--- src/rtl/jpeg_coef_pkg.sv ---
// ============================================================================
// Module      : jpeg_coef_pkg
// Description : Shared defaults, DCT coefficient tables and sequencer states.
// Revision    : 1.0 - initial release
// ============================================================================
`default_nettype none

package jpeg_coef_pkg;

    localparam int COEF_W_DEF  = 11;
    localparam int ADDR_W_DEF  = 4;
    localparam int TABLE_DEPTH = 16;

    localparam int BANK0_TABLE [TABLE_DEPTH] = '{
        502, 425, 284, 36, -99, 362, 362, 362,
        362, 362, 362, 362, 362, 362, 362, 362
    };
    localparam int BANK1_TABLE [TABLE_DEPTH] = '{default: 362};

    typedef enum logic [1:0] {
        IDLE  = 2'd0,
        RUN   = 2'd1,
        DRAIN = 2'd2
    } seq_state_t;

    // Banks beyond the tabulated ones, and addresses beyond the tables, read 0.
    function automatic int coef_value(input int bank, input int addr);
        logic [3:0] idx;
        int         value;
        idx   = addr[3:0];
        value = 0;
        if (addr >= 0 && addr < TABLE_DEPTH) begin
            if (bank == 0) begin
                value = BANK0_TABLE[idx];
            end else if (bank == 1) begin
                value = BANK1_TABLE[idx];
            end
        end
        return value;
    endfunction

endpackage

`default_nettype wire

--- src/rtl/coef_rom_bank.sv ---
// ============================================================================
// Module      : coef_rom_bank
// Description : Registered single-port coefficient ROM, one-cycle read latency.
// Revision    : 1.0 - initial release
// ============================================================================
`default_nettype none

module coef_rom_bank
    import jpeg_coef_pkg::*;
#(
    parameter int COEF_W   = COEF_W_DEF,
    parameter int ADDR_W   = ADDR_W_DEF,
    parameter int BANK_IDX = 0
)(
    input  logic              clk,
    input  logic              rst,
    input  logic [ADDR_W-1:0] addr,
    output logic [COEF_W-1:0] data
);

    logic [COEF_W-1:0] r_data;

    always_ff @(posedge clk) begin
        if (rst) begin
            r_data <= '0;
        end else begin
            r_data <= COEF_W'(coef_value(BANK_IDX, int'(addr)));
        end
    end

    assign data = r_data;

endmodule

`default_nettype wire

--- src/rtl/coef_rom_streamer.sv ---
// ============================================================================
// Module      : coef_rom_streamer
// Description : Multi-bank coefficient ROM with random-access port and a
//               flow-controlled burst streamer with optional sign mirroring.
// Revision    : 1.0 - initial release
// ============================================================================
`default_nettype none

module coef_rom_streamer
    import jpeg_coef_pkg::*;
#(
    parameter  int COEF_W    = COEF_W_DEF,
    parameter  int ADDR_W    = ADDR_W_DEF,
    parameter  int NUM_BANKS = 2,
    localparam int BANK_W    = (NUM_BANKS > 1) ? $clog2(NUM_BANKS) : 1
)(
    input  logic              clk,
    input  logic              rst,
    input  logic [ADDR_W-1:0] addr,
    output logic [COEF_W-1:0] data_out,
    input  logic              start,
    input  logic [BANK_W-1:0] bank_sel,
    input  logic [ADDR_W-1:0] start_addr,
    input  logic [ADDR_W:0]   length,
    input  logic              mirror,
    output logic [COEF_W-1:0] out_data,
    output logic              out_valid,
    input  logic              out_ready,
    output logic              out_last,
    output logic              busy
);

    localparam logic [COEF_W-1:0] COEF_MIN = {1'b1, {(COEF_W-1){1'b0}}};
    localparam logic [COEF_W-1:0] COEF_MAX = {1'b0, {(COEF_W-1){1'b1}}};

    seq_state_t        r_state;
    seq_state_t        w_state_next;
    logic [BANK_W-1:0] r_bank;
    logic [ADDR_W-1:0] r_addr;
    logic [ADDR_W:0]   r_remaining;
    logic              r_mirror;
    logic              r_inflight;
    logic              r_inflight_last;
    logic [COEF_W-1:0] r_buf_data [2];
    logic [1:0]        r_buf_last;
    logic              r_head;
    logic [1:0]        r_count;

    logic [COEF_W-1:0] w_rom_q [NUM_BANKS];
    logic [COEF_W-1:0] w_rd_data;
    logic [COEF_W-1:0] w_push_data;
    logic [2:0]        w_slots;
    logic              w_pop;
    logic              w_issue;
    logic              w_accept;
    logic              w_tail;
    logic              w_final_read;

    for (genvar i = 0; i < NUM_BANKS; i++) begin : g_bank
        coef_rom_bank #(
            .COEF_W   (COEF_W),
            .ADDR_W   (ADDR_W),
            .BANK_IDX (i)
        ) u_rom (
            .clk  (clk),
            .rst  (rst),
            .addr (r_addr),
            .data (w_rom_q[i])
        );
    end

    coef_rom_bank #(
        .COEF_W   (COEF_W),
        .ADDR_W   (ADDR_W),
        .BANK_IDX (0)
    ) u_ra_rom (
        .clk  (clk),
        .rst  (rst),
        .addr (addr),
        .data (data_out)
    );

    assign out_valid    = (r_count != 2'd0);
    assign out_data     = r_buf_data[r_head];
    assign out_last     = r_buf_last[r_head] & out_valid;
    assign busy         = (r_state != IDLE);
    assign w_pop        = out_valid & out_ready;
    assign w_tail       = r_head ^ r_count[0];
    assign w_final_read = (r_remaining == (ADDR_W+1)'(1));

    // Buffer occupancy after this cycle's pop, counting the read already in flight.
    assign w_slots = 3'(r_count) + 3'(r_inflight) - 3'(w_pop);
    assign w_issue = (r_state == RUN) && (w_slots < 3'd2);

    always_ff @(posedge clk) begin
        if (rst) begin
            r_state <= IDLE;
        end else begin
            r_state <= w_state_next;
        end
    end

    always_comb begin
        w_state_next = r_state;
        w_accept     = 1'b0;
        case (r_state)
            IDLE: begin
                if (start && (length != '0)) begin
                    w_state_next = RUN;
                    w_accept     = 1'b1;
                end
            end
            RUN: begin
                if (w_issue && w_final_read) begin
                    w_state_next = DRAIN;
                end
            end
            DRAIN: begin
                if (w_pop && out_last) begin
                    w_state_next = IDLE;
                end
            end
            default: w_state_next = IDLE;
        endcase
    end

    always_ff @(posedge clk) begin
        if (rst) begin
            r_bank          <= '0;
            r_addr          <= '0;
            r_remaining     <= '0;
            r_mirror        <= 1'b0;
            r_inflight      <= 1'b0;
            r_inflight_last <= 1'b0;
        end else begin
            r_inflight      <= w_issue;
            r_inflight_last <= w_issue && w_final_read;
            if (w_accept) begin
                r_bank      <= bank_sel;
                r_addr      <= start_addr;
                r_remaining <= length;
                r_mirror    <= mirror;
            end else if (w_issue) begin
                r_addr      <= r_addr + ADDR_W'(1);
                r_remaining <= r_remaining - (ADDR_W+1)'(1);
            end
        end
    end

    always_comb begin
        w_rd_data = '0;
        for (int i = 0; i < NUM_BANKS; i++) begin
            if (r_bank == BANK_W'(i)) begin
                w_rd_data = w_rom_q[i];
            end
        end
        w_push_data = w_rd_data;
        if (r_mirror) begin
            w_push_data = (w_rd_data == COEF_MIN) ? COEF_MAX : (~w_rd_data + COEF_W'(1));
        end
    end

    always_ff @(posedge clk) begin
        if (rst) begin
            r_buf_data[0] <= '0;
            r_buf_data[1] <= '0;
            r_buf_last    <= '0;
            r_head        <= 1'b0;
            r_count       <= 2'd0;
        end else begin
            if (r_inflight) begin
                r_buf_data[w_tail] <= w_push_data;
                r_buf_last[w_tail] <= r_inflight_last;
            end
            if (w_pop) begin
                r_head <= ~r_head;
            end
            r_count <= r_count + {1'b0, r_inflight} - {1'b0, w_pop};
        end
    end

endmodule

`default_nettype wire

--- config.mk ---
export PLATFORM = ihp-sg13g2
export DESIGN_NAME = coef_rom_streamer
export DESIGN_NICKNAME = d
export VERILOG_FILES = /design/src/rtl/jpeg_coef_pkg.sv /design/src/rtl/coef_rom_bank.sv /design/src/rtl/coef_rom_streamer.sv
export SDC_FILE = /design/constraint.sdc
export NUM_CORES = 1
export LEC_CHECK = 0
export ABC_CLOCK_PERIOD_IN_PS = 1300
export BUFFER_PORTS_ARGS = -buffer_cell sg13g2_buf_2
export CELL_PAD_IN_SITES_DETAIL_PLACEMENT = 1
export CELL_PAD_IN_SITES_GLOBAL_PLACEMENT = 2
export CORE_ASPECT_RATIO = 0.5
export CORE_MARGIN = 20
export CORE_UTILIZATION = 35
export DETAILED_ROUTE_END_ITERATION = 8
export PLACE_DENSITY = 0.87
export SLEW_MARGIN = 20
export SYNTH_ARGS = -nofsm -noshare
export SYNTH_HDL_FRONTEND = slang
export SYNTH_HIERARCHICAL = 1
export SYNTH_SLANG_ARGS = --single-unit
--- constraint.sdc ---
create_clock -name clk -period 1.3 [get_ports clk]
set_clock_uncertainty 0.15 [all_clocks]
set_input_delay 0.39 -clock clk [delete_from_list [all_inputs] [get_ports clk]]
set_output_delay 0.39 -clock clk [all_outputs]
set_load 0.02 [all_outputs]
== Word level (Yosys, flattened, before mapping) ==
Memory sizes are Yosys's and may differ from the RTL's. A register that Yosys moved wholly into a read port is not among the register bits.
Cells that the tools add are included.
W data, S select, Z words.

* Reduce and logical (&&, ||, !) cells: 14
* Eq/ne operators: 7
* Bitwise logic cells: 11
* $add $sub $neg: 7
* Muxes and demuxes: 28
* Magnitude comparators: 6

{| class="wikitable"
|+ Operators with widths
! operator !! number
|-
| $mux W11 || 4
|-
| $mux W1 || 14
|-
| $add A11 B1 Y11 const B || 1
|-
| $eq A11 B11 Y1 const B || 1
|-
| $not A11 Y11 || 1
|-
| $reduce_or A11 Y1 || 1
|-
| $ge A5 B5 Y1 const B || 2
|-
| $mux W5 || 2
|-
| $not A4 Y5 || 2
|-
| $mux W4 || 2
|-
| $mux W2 || 3
|-
| $pmux W2 S3 || 1
|-
| $reduce_bool A2 Y1 || 3
|-
| $reduce_or A3 Y1 || 2
|-
| $eq A5 B1 Y1 const B || 1
|-
| $logic_and A1 B1 Y1 || 5
|-
| $not A1 Y1 || 5
|-
| $reduce_bool A5 Y1 || 1
|-
| $sub A5 B1 Y5 const B || 1
|-
| $add A4 B1 Y4 const B || 1
|-
| $lt A1 B2 Y1 const B || 2
|-
| $ne A2 B2 Y1 const B || 2
|-
| $add A2 B1 Y3 || 1
|-
| $lt A3 B2 Y1 const B || 1
|-
| 13 further kinds || 14
|}

* Memory bits (writable): 22
* Memory bits (read-only): 1536
* Register bits: 20
* Memories kept: 4

{| class="wikitable"
|+ Memories
! memory !! depth !! width !! rd ports !! clocked after memory_dff !! write ports !! line !! text
|-
| (name not given) || 16 || 32 || 1 || 1 || 0 || jpeg_coef_pkg.sv:34 || <nowiki>value = BANK0_TABLE[idx];</nowiki>
|-
| (name not given) || 16 || 32 || 1 || 1 || 0 || jpeg_coef_pkg.sv:36 || <nowiki>value = BANK1_TABLE[idx];</nowiki>
|-
| (name not given) || 16 || 32 || 1 || 1 || 0 || jpeg_coef_pkg.sv:34 ||
|-
| r_buf_data || 2 || 11 || 1 || 1 || 2 || coef_rom_streamer.sv:44 || <nowiki>logic [COEF_W-1:0] r_buf_data [2];</nowiki>
|}

== Logic depth before layout (Yosys ltp) ==
Gate-level depths: netlist (run 1).

* Depth after elaboration: 8
* Depth in mapped cells: 8

== Cells and area by module ==
Netlist (run 1), hierarchy kept.

{| class="wikitable"
|+ Modules (own cells, without submodules)
! module !! area an instance (µm²) !! instances !! seq. area each (µm²) !! cells an instance
|-
| coef_rom_streamer || 4608.2 || 1 || 2106.5 || 287
|-
| coef_rom_bank (u_ra_rom) || 740.3 || 1 || 440.9 || 35
|-
| coef_rom_bank (g_bank[0].u_rom) || 716.7 || 1 || 440.9 || 35
|-
| coef_rom_bank (g_bank[1].u_rom) || 143.3 || 1 || 49.0 || 14
|}

== Worst setup path after synthesis (run 1) ==
No wires, ideal clock.

* Path type: in2reg
* Start: in length[3]
* End: reg r_mirror
* Path buffers: 2
* Setup time: 0.126 ns
* Stages on the path: 6
* Required time: 1.024 ns
* Slack: -0.042 ns
* Arrival time: 1.066 ns
* Cells stage by stage: nor3_1 -> a21o_1 -> buf_1 -> buf_1 -> nand2_1 -> a21oi_1

* Cells in the longest elaborated chain, start to end: 4

{| class="wikitable"
|+ Ends and longest elaborated chain
! element !! line !! text
|-
| from (decl) || coef_rom_streamer.sv:24 || <nowiki>input logic [ADDR_W:0] length,</nowiki>
|-
| $reduce_bool A5 Y1 || coef_rom_streamer.sv:108 || <nowiki>if (start && (length != '0)) begin</nowiki>
|-
| $logic_and A1 B1 Y1 || coef_rom_streamer.sv:108 ||
|-
| $mux W1 || coef_rom_streamer.sv:108 ||
|-
| $mux W1 || coef_rom_streamer.sv:106 || <nowiki>case (r_state)</nowiki>
|-
| to (signal assigned) || coef_rom_streamer.sv:142 || <nowiki>r_mirror <= mirror;</nowiki>
|-
| to (decl) || coef_rom_streamer.sv:41 || <nowiki>logic r_mirror;</nowiki>
|}

Every way passes these cells.
A chain may end at the register's enable or synchronous reset.

==> flow_summary.toml, run 1 <==
[outcome]
outcome = "complete, but fails checks"
violations = "max-fanout violations, negative setup slack"

[layout]
syn_to_final_growth_pct = 35.89
finalInstanceArea_sq_mm = 0.008437
mostFrequentLayoutCells = "62 x tiehi, 56 x dfrbpq_1, 56 x buf_1"
multi_input_area_sq_mm = 0.002818
nets = 569
fillers = 1172
seq_area_sq_mm = 0.003048
mostFrequentLayoutCell = "tiehi"
drive_gt1_frac = 0.2255
n_antenna_cell = 0

[synthesis]
netlist.area_leader.share = 0.4892
ys_ff_latch = 62
synth.distinct_cells = 36
avgSynthCellArea_sq_um = 16.74
syn_area_sq_mm = 0.006209
yosysTopAreaCell = "dfrbpq_1"
synth-seq-area-share = 0.4892
synth.area.top_cells = "dfrbpq_1 49%, mux2_1 5.3%, o21ai_1 4.2%, nand2_1 3.7%, nor2_1 3.7%"
ys_warn_count = 6
synthCells = 371

[clock_tree]
path_clk_slew_ns = 0.03
clock-sinks = 62
ctsHoldBuffers = 0
htreeDepth = 4
cts_max_path_buffers = 2
cts_root_buffer = "buf_8"
cts_made_buffers = 17
clk_latency_ns = 0.30
tritoncts = "built"

[placed_design]
dp_hpwl_um = 9235
place_ws_ns = -0.1550
place_congestion = 0.4888
place_area_sq_mm = 0.007406
port_buffers = 43

[detailed_routing]
wl_metal3_um = 5153
drt_first_pass_iters = 4
drc = 0
metal2_length_um = 7204
viasPerCell = 5.116
vias = 2814
wl_per_cell_um = 22.55
ant_nets = 0
metal4_length_um = 43
routed_wl_um = 12400
initialDrtViolationCount = 85

[sta]
slew_violations = 0
min_period_over_period = 1.075
post-route-min-period_ns = 1.397
layout_setup_ws_ns = -0.09717
fmax_ghz = 0.7157
drv_fanout = 1
timing.hold.ws_ns = 0.1220
setup_viol = 28
tightest_slew_ns = 0.2123
rsz0062_at_grt = "true"
slew_headroom = 0.9153
hold_violations = 0

[floorplan]
io_pins = 44
die_x_um = 228.4
die_h_um = 134.2
tap_cells = 0
core-area_sq_mm = 0.01707
die_area_sq_mm = 0.03064
initial_utilization = 0.3637
fp-row-count = 24

[worst_setup_path]
path_cells = "buf_8 > mux2_2 > nor4_2 > buf_2 > mux2_2 > o21ai_1 > o21ai_1"
ff2ff_path_depth = 7
required_ns = 1.33
cp.arrival_ns = 1.42
slowest_stage = "dfrbpq_2"
r2r_start = "r_bank"
critPathCaptureType = "flop"
start_kind = "flop"
crit_start = "r_bank"
cp_max_fo = 5
worstSetupPathType = "reg -> reg"
slowest_delay_ns = 0.22

[power_and_ir_drop]
cellPowerDensity_mw_per_mm2 = 762.4
vdd_drop_max_mv = 10.33
p_leak_nw = 542.9

[grt]
grt.overflow.total = 0
grt_pass1_wl_um = 19660
antenna_found_initial = 0
grt_pass1_vias = 3080
grt_use_total = 0.05682
grt_max_degree = 17

[worst_hold_path]
hold_start = "bank_sel"
whs_path_depth = 3
holdCritPathClass = "in -> reg"

[flow_run]
drv_cap = 0
[flip-flops by register name, indices dropped and copies added, names as in the netlist, named ones only]
signal             flops
r_buf_data            22
r_addr                 4
r_inflight             1
g_bank.u_rom/data     10
r_bank                 1
r_count                2
r_buf_last             2
r_head                 1
r_mirror               1
r_remaining            5
u_ra_rom/data          9
r_state                2
r_inflight_last        1
[stage by stage]
step	TNS, ns	utilization	power (mW)	std cells
global placement	-1.845	0.4339	3.793	516
CTS	-1.874	0.4913	6.452	546
detailed placement	-3.217	0.4339	3.821	516
finish	-1.861	0.4943	6.433	550
global route	-4.230	0.4943	6.679	550
floorplan	0	-	3.507	434
[layer usage]
layer,GRT usage,up-vias,part of all wire
Metal1,-,1581,-
Metal2,0.1482,1223,0.58
Metal3,0.08664,10,0.42
Metal4,0,0,0.0035
Metal5,0,-,0
[path summary, 6_finish.rpt]
path | end | slack, ns
setup / recovery | r_buf_data[0][8] | -0.1
hold reg to reg | r_buf_data[1][0] | 0.14
hold / removal | r_bank | 0.12
setup reg to reg | r_buf_data[0][8] | -0.1
[power by group]
part | total (mW) | internal (mW) | switching, mW
clock | 2.56 | 1.84 | 0.715
combinational | 1.00 | 0.478 | 0.522
sequential | 2.87 | 2.80 | 0.0740
total | 6.43 | 5.12 | 1.31
[critical path: cells and delay by family (launching register included)]
family	cells	cell delay (ns)
multiplexers	2	0.36
AND/OR/NAND/NOR	1	0.17
buffers and inverters	2	0.23
AO/OA/AOI/OAI	2	0.13
flip-flops	1	0.22
[synthesized netlist by cell type]
| cell type | n |
|---|---|
| nand3b_1 | 1 |
| and4_1 | 1 |
| nand4_1 | 2 |
| o21ai_1 | 29 |
| nor3_1 | 7 |
| a21o_1 | 7 |
| nor4_2 | 5 |
| buf_8 | 3 |
| xor2_1 | 9 |
| tiehi | 4 |
| dfrbpq_1 | 62 |
| nor4_1 | 6 |
| or2_1 | 7 |
| buf_16 | 1 |
| nor2_2 | 4 |
| mux2_1 | 18 |
| nor2b_1 | 8 |
| nand2b_1 | 11 |
| and3_1 | 1 |
| and2_1 | 16 |
| and2_2 | 1 |
| buf_1 | 23 |
| or3_2 | 1 |
| a22oi_1 | 11 |
| a21oi_1 | 24 |
| mux2_2 | 4 |
| nor2_1 | 32 |
| nor3_2 | 2 |
| xnor2_1 | 15 |
| nand3_1 | 6 |
| inv_2 | 1 |
| inv_1 | 14 |
| tielo | 1 |
| nand2_1 | 32 |
| or2_2 | 1 |
| nor2b_2 | 1 |
[cells by family (layout without fill, tap and decap cells)]
group	Yosys count	after routing	synth area share
simple gates	145	145	0.2133
compound gates	71	71	0.1110
flops	62	62	0.4892
buf+inv	42	158	0.05903
xor+xnor	24	24	0.05611
mux	22	22	0.06546
other cells	5	68	0.005845
[what timing repair did]
item	CTS	global route
gates resized for setup	21	6
pin swaps	19	18
endpoints found under the hold margin	0	0
endpoints found under the setup margin	35	39
setup buffers	11	5
[final cells by class]
class | instances | share of cell area
clock buffer | 17 | 0.08882
inverter | 15 | 0.009892
timing repair buffer | 124 | 0.1462
clock inverter | 2 | 0.001290
multi-input combinational | 262 | 0.3340
sequential | 62 | 0.3613
tie | 68 | 0.05849
Note: power is estimated with default switching activity, not from simulation.
==> inputs of run 2 (changes only) <==
--- a/config.mk
+++ b/config.mk
@@ -14,6 +14,7 @@
 export CORE_UTILIZATION = 35
 export DETAILED_ROUTE_END_ITERATION = 8
 export PLACE_DENSITY = 0.87
+export SETUP_SLACK_MARGIN = 0.4
 export SLEW_MARGIN = 20
 export SYNTH_ARGS = -nofsm -noshare
 export SYNTH_HDL_FRONTEND = slang
==> run 2 against run 1 <==
The flow still finishes with violations (max-fanout violations, negative setup slack). Sequential share of layout area fell by 3.0 points. Final cell count rose by 5.1%. First-iteration DRC count rose by 39%. Clock-buffer cell count rose by 11. Total power rose by 5.3%. Global-route usage rose by 0.27 points. Non-clock buffer count rose by 17. Utilization rose by 4.8 points. Critical path type is now reg -> out. Largest cell class unchanged. Highest routed layer unchanged.
==> flow_summary.toml, run 2 (same netlist as run 1, synthesis figures left out) <==
[sta]
hold_violations = 0
layout_setup_ws_ns = -0.1232
slew_violations = 0
tns_ns = -2.403
setup_viol = 36
fmax_ghz = 0.7027
post-route-min-period_ns = 1.423
min_period_over_period = 1.095
slew_headroom = 0.9023
drv_fanout = 1
tightest_slew_ns = 0.2451
rsz0062_at_grt = "true"

[detailed_routing]
wl_per_cell_um = 23.17
vias = 2898
routed_wl_um = 13390
drc = 0
drt_first_pass_iters = 4
initialDrtViolationCount = 118
viasPerCell = 5.014
ant_nets = 0

[clock_tree]
cts_made_buffers = 17
clk_latency_ns = 0.29
htreeDepth = 4
clock-sinks = 62
cts_max_path_buffers = 2
path_clk_slew_ns = 0.03
tritoncts = "built"
cts_root_buffer = "buf_8"

[placed_design]
dp_cells = 503
dp_hpwl_um = 9111
place_area_sq_mm = 0.007348
port_buffers = 43
place_congestion = 0.4963

[worst_setup_path]
r2r_start = "r_bank"
path_cells = "buf_8 > mux2_2 > buf_8"
rrSetupSlack_ns = -0.09
cp.arrival_ns = 0.88
critPathCaptureType = "output port"
cp_max_fo = 6
worstSetupPathType = "reg -> out"
start_kind = "flop"
slowest_stage = "dfrbpq_2"
ff2ff_path_depth = 7
cpMostUsedCell = "buf_8"
required_ns = 0.76
slowest_delay_ns = 0.21

[layout]
largest_reg_flops = 22
finalInstanceArea_sq_mm = 0.009250
mostFrequentLayoutCells = "71 x buf_1, 62 x tiehi, 48 x dfrbpq_1"
drive_gt1_frac = 0.3304
fillers = 1105
final_cells = 578
regMostFlops = "r_buf_data"
nets = 586
syn_to_final_growth_pct = 48.98
mostFrequentLayoutCell = "buf_1"
n_antenna_cell = 0

[grt]
grt_pass1_wl_um = 20560
grt_max_degree = 17
antenna_found_initial = 0
grt_pass1_vias = 3186
grt_use_total = 0.05954
grt.overflow.total = 0

[floorplan]
die_h_um = 134.2
die_area_sq_mm = 0.03064
die_x_um = 228.4
core-area_sq_mm = 0.01707
tap_cells = 0
io_pins = 44
initial_utilization = 0.3637
fp-row-count = 24

[power_and_ir_drop]
total_power_mw = 6.772
vdd_drop_max_mv = 18.97
cellPowerDensity_mw_per_mm2 = 732.1
p_leak_nw = 512.8

[worst_hold_path]
hold_start = "mirror"
whs_path_depth = 3
holdCritPathClass = "in -> reg"

[flow_run]
drv_cap = 0

[outcome]
outcome = "complete, but fails checks"
violations = "max-fanout violations, negative setup slack"
run 2: layout make-up:
cell class / count / area, sq um / share of cell area
multi-input combinational: 262 / 2992 / 0.3235
inverter: 15 / 97.98 / 0.01059
clock inverter: 2 / 10.89 / 0.001177
timing repair buffer: 141 / 1764 / 0.1907
clock buffer: 28 / 829.2 / 0.08964
sequential: 62 / 3063 / 0.3311
tie: 68 / 493.5 / 0.05335
run 2: per-stage QoR:
| stage | util | hold WS [ns] | setup WS, ns |
|---|---|---|---|
| after floorplan | - | 0.1122 | 0.04532 |
| after global placement | 0.4305 | 0.1242 | -0.03928 |
| after detailed placement | 0.4305 | 0.1278 | -0.1419 |
| after CTS | 0.5291 | 0.1147 | -0.1497 |
| after global routing | 0.5419 | 0.1117 | -0.1765 |
| final | 0.5419 | 0.1262 | -0.1232 |
run 2: layer usage:
metal	vias up	wire, um	track usage
Metal5	-	0	0
Metal4	0	68	0
Metal3	16	5522	0.09316
Metal2	1252	7803	0.1522
Metal1	1630	-	-
run 2: worst max-delay path: cells and delay by family (launching register included):
family	cells	cell delay [ns]
buf+inv	2	0.19
flops	1	0.21
mux	1	0.19
run 2: worst paths after layout:
path                                    endpoint
worst min register to register  r_buf_data[0][5]
worst min-delay path                    r_mirror
worst max register to register  r_buf_data[1][8]
worst max-delay path                 out_data[7]
run 2: power by group:
group | internal [mW] | switching (mW)
logic | 0.616 | 0.580
clock network | 1.94 | 0.746
registers | 2.81 | 0.0841
run 2: timing repair:
action	CTS	global route
endpoints found under the setup margin	74	77
cloned	0	0
hold buffers	0	0
resized for setup	69	30
pin swaps	45	44
hold endpoints to repair	0	0
setup buffers	32	13
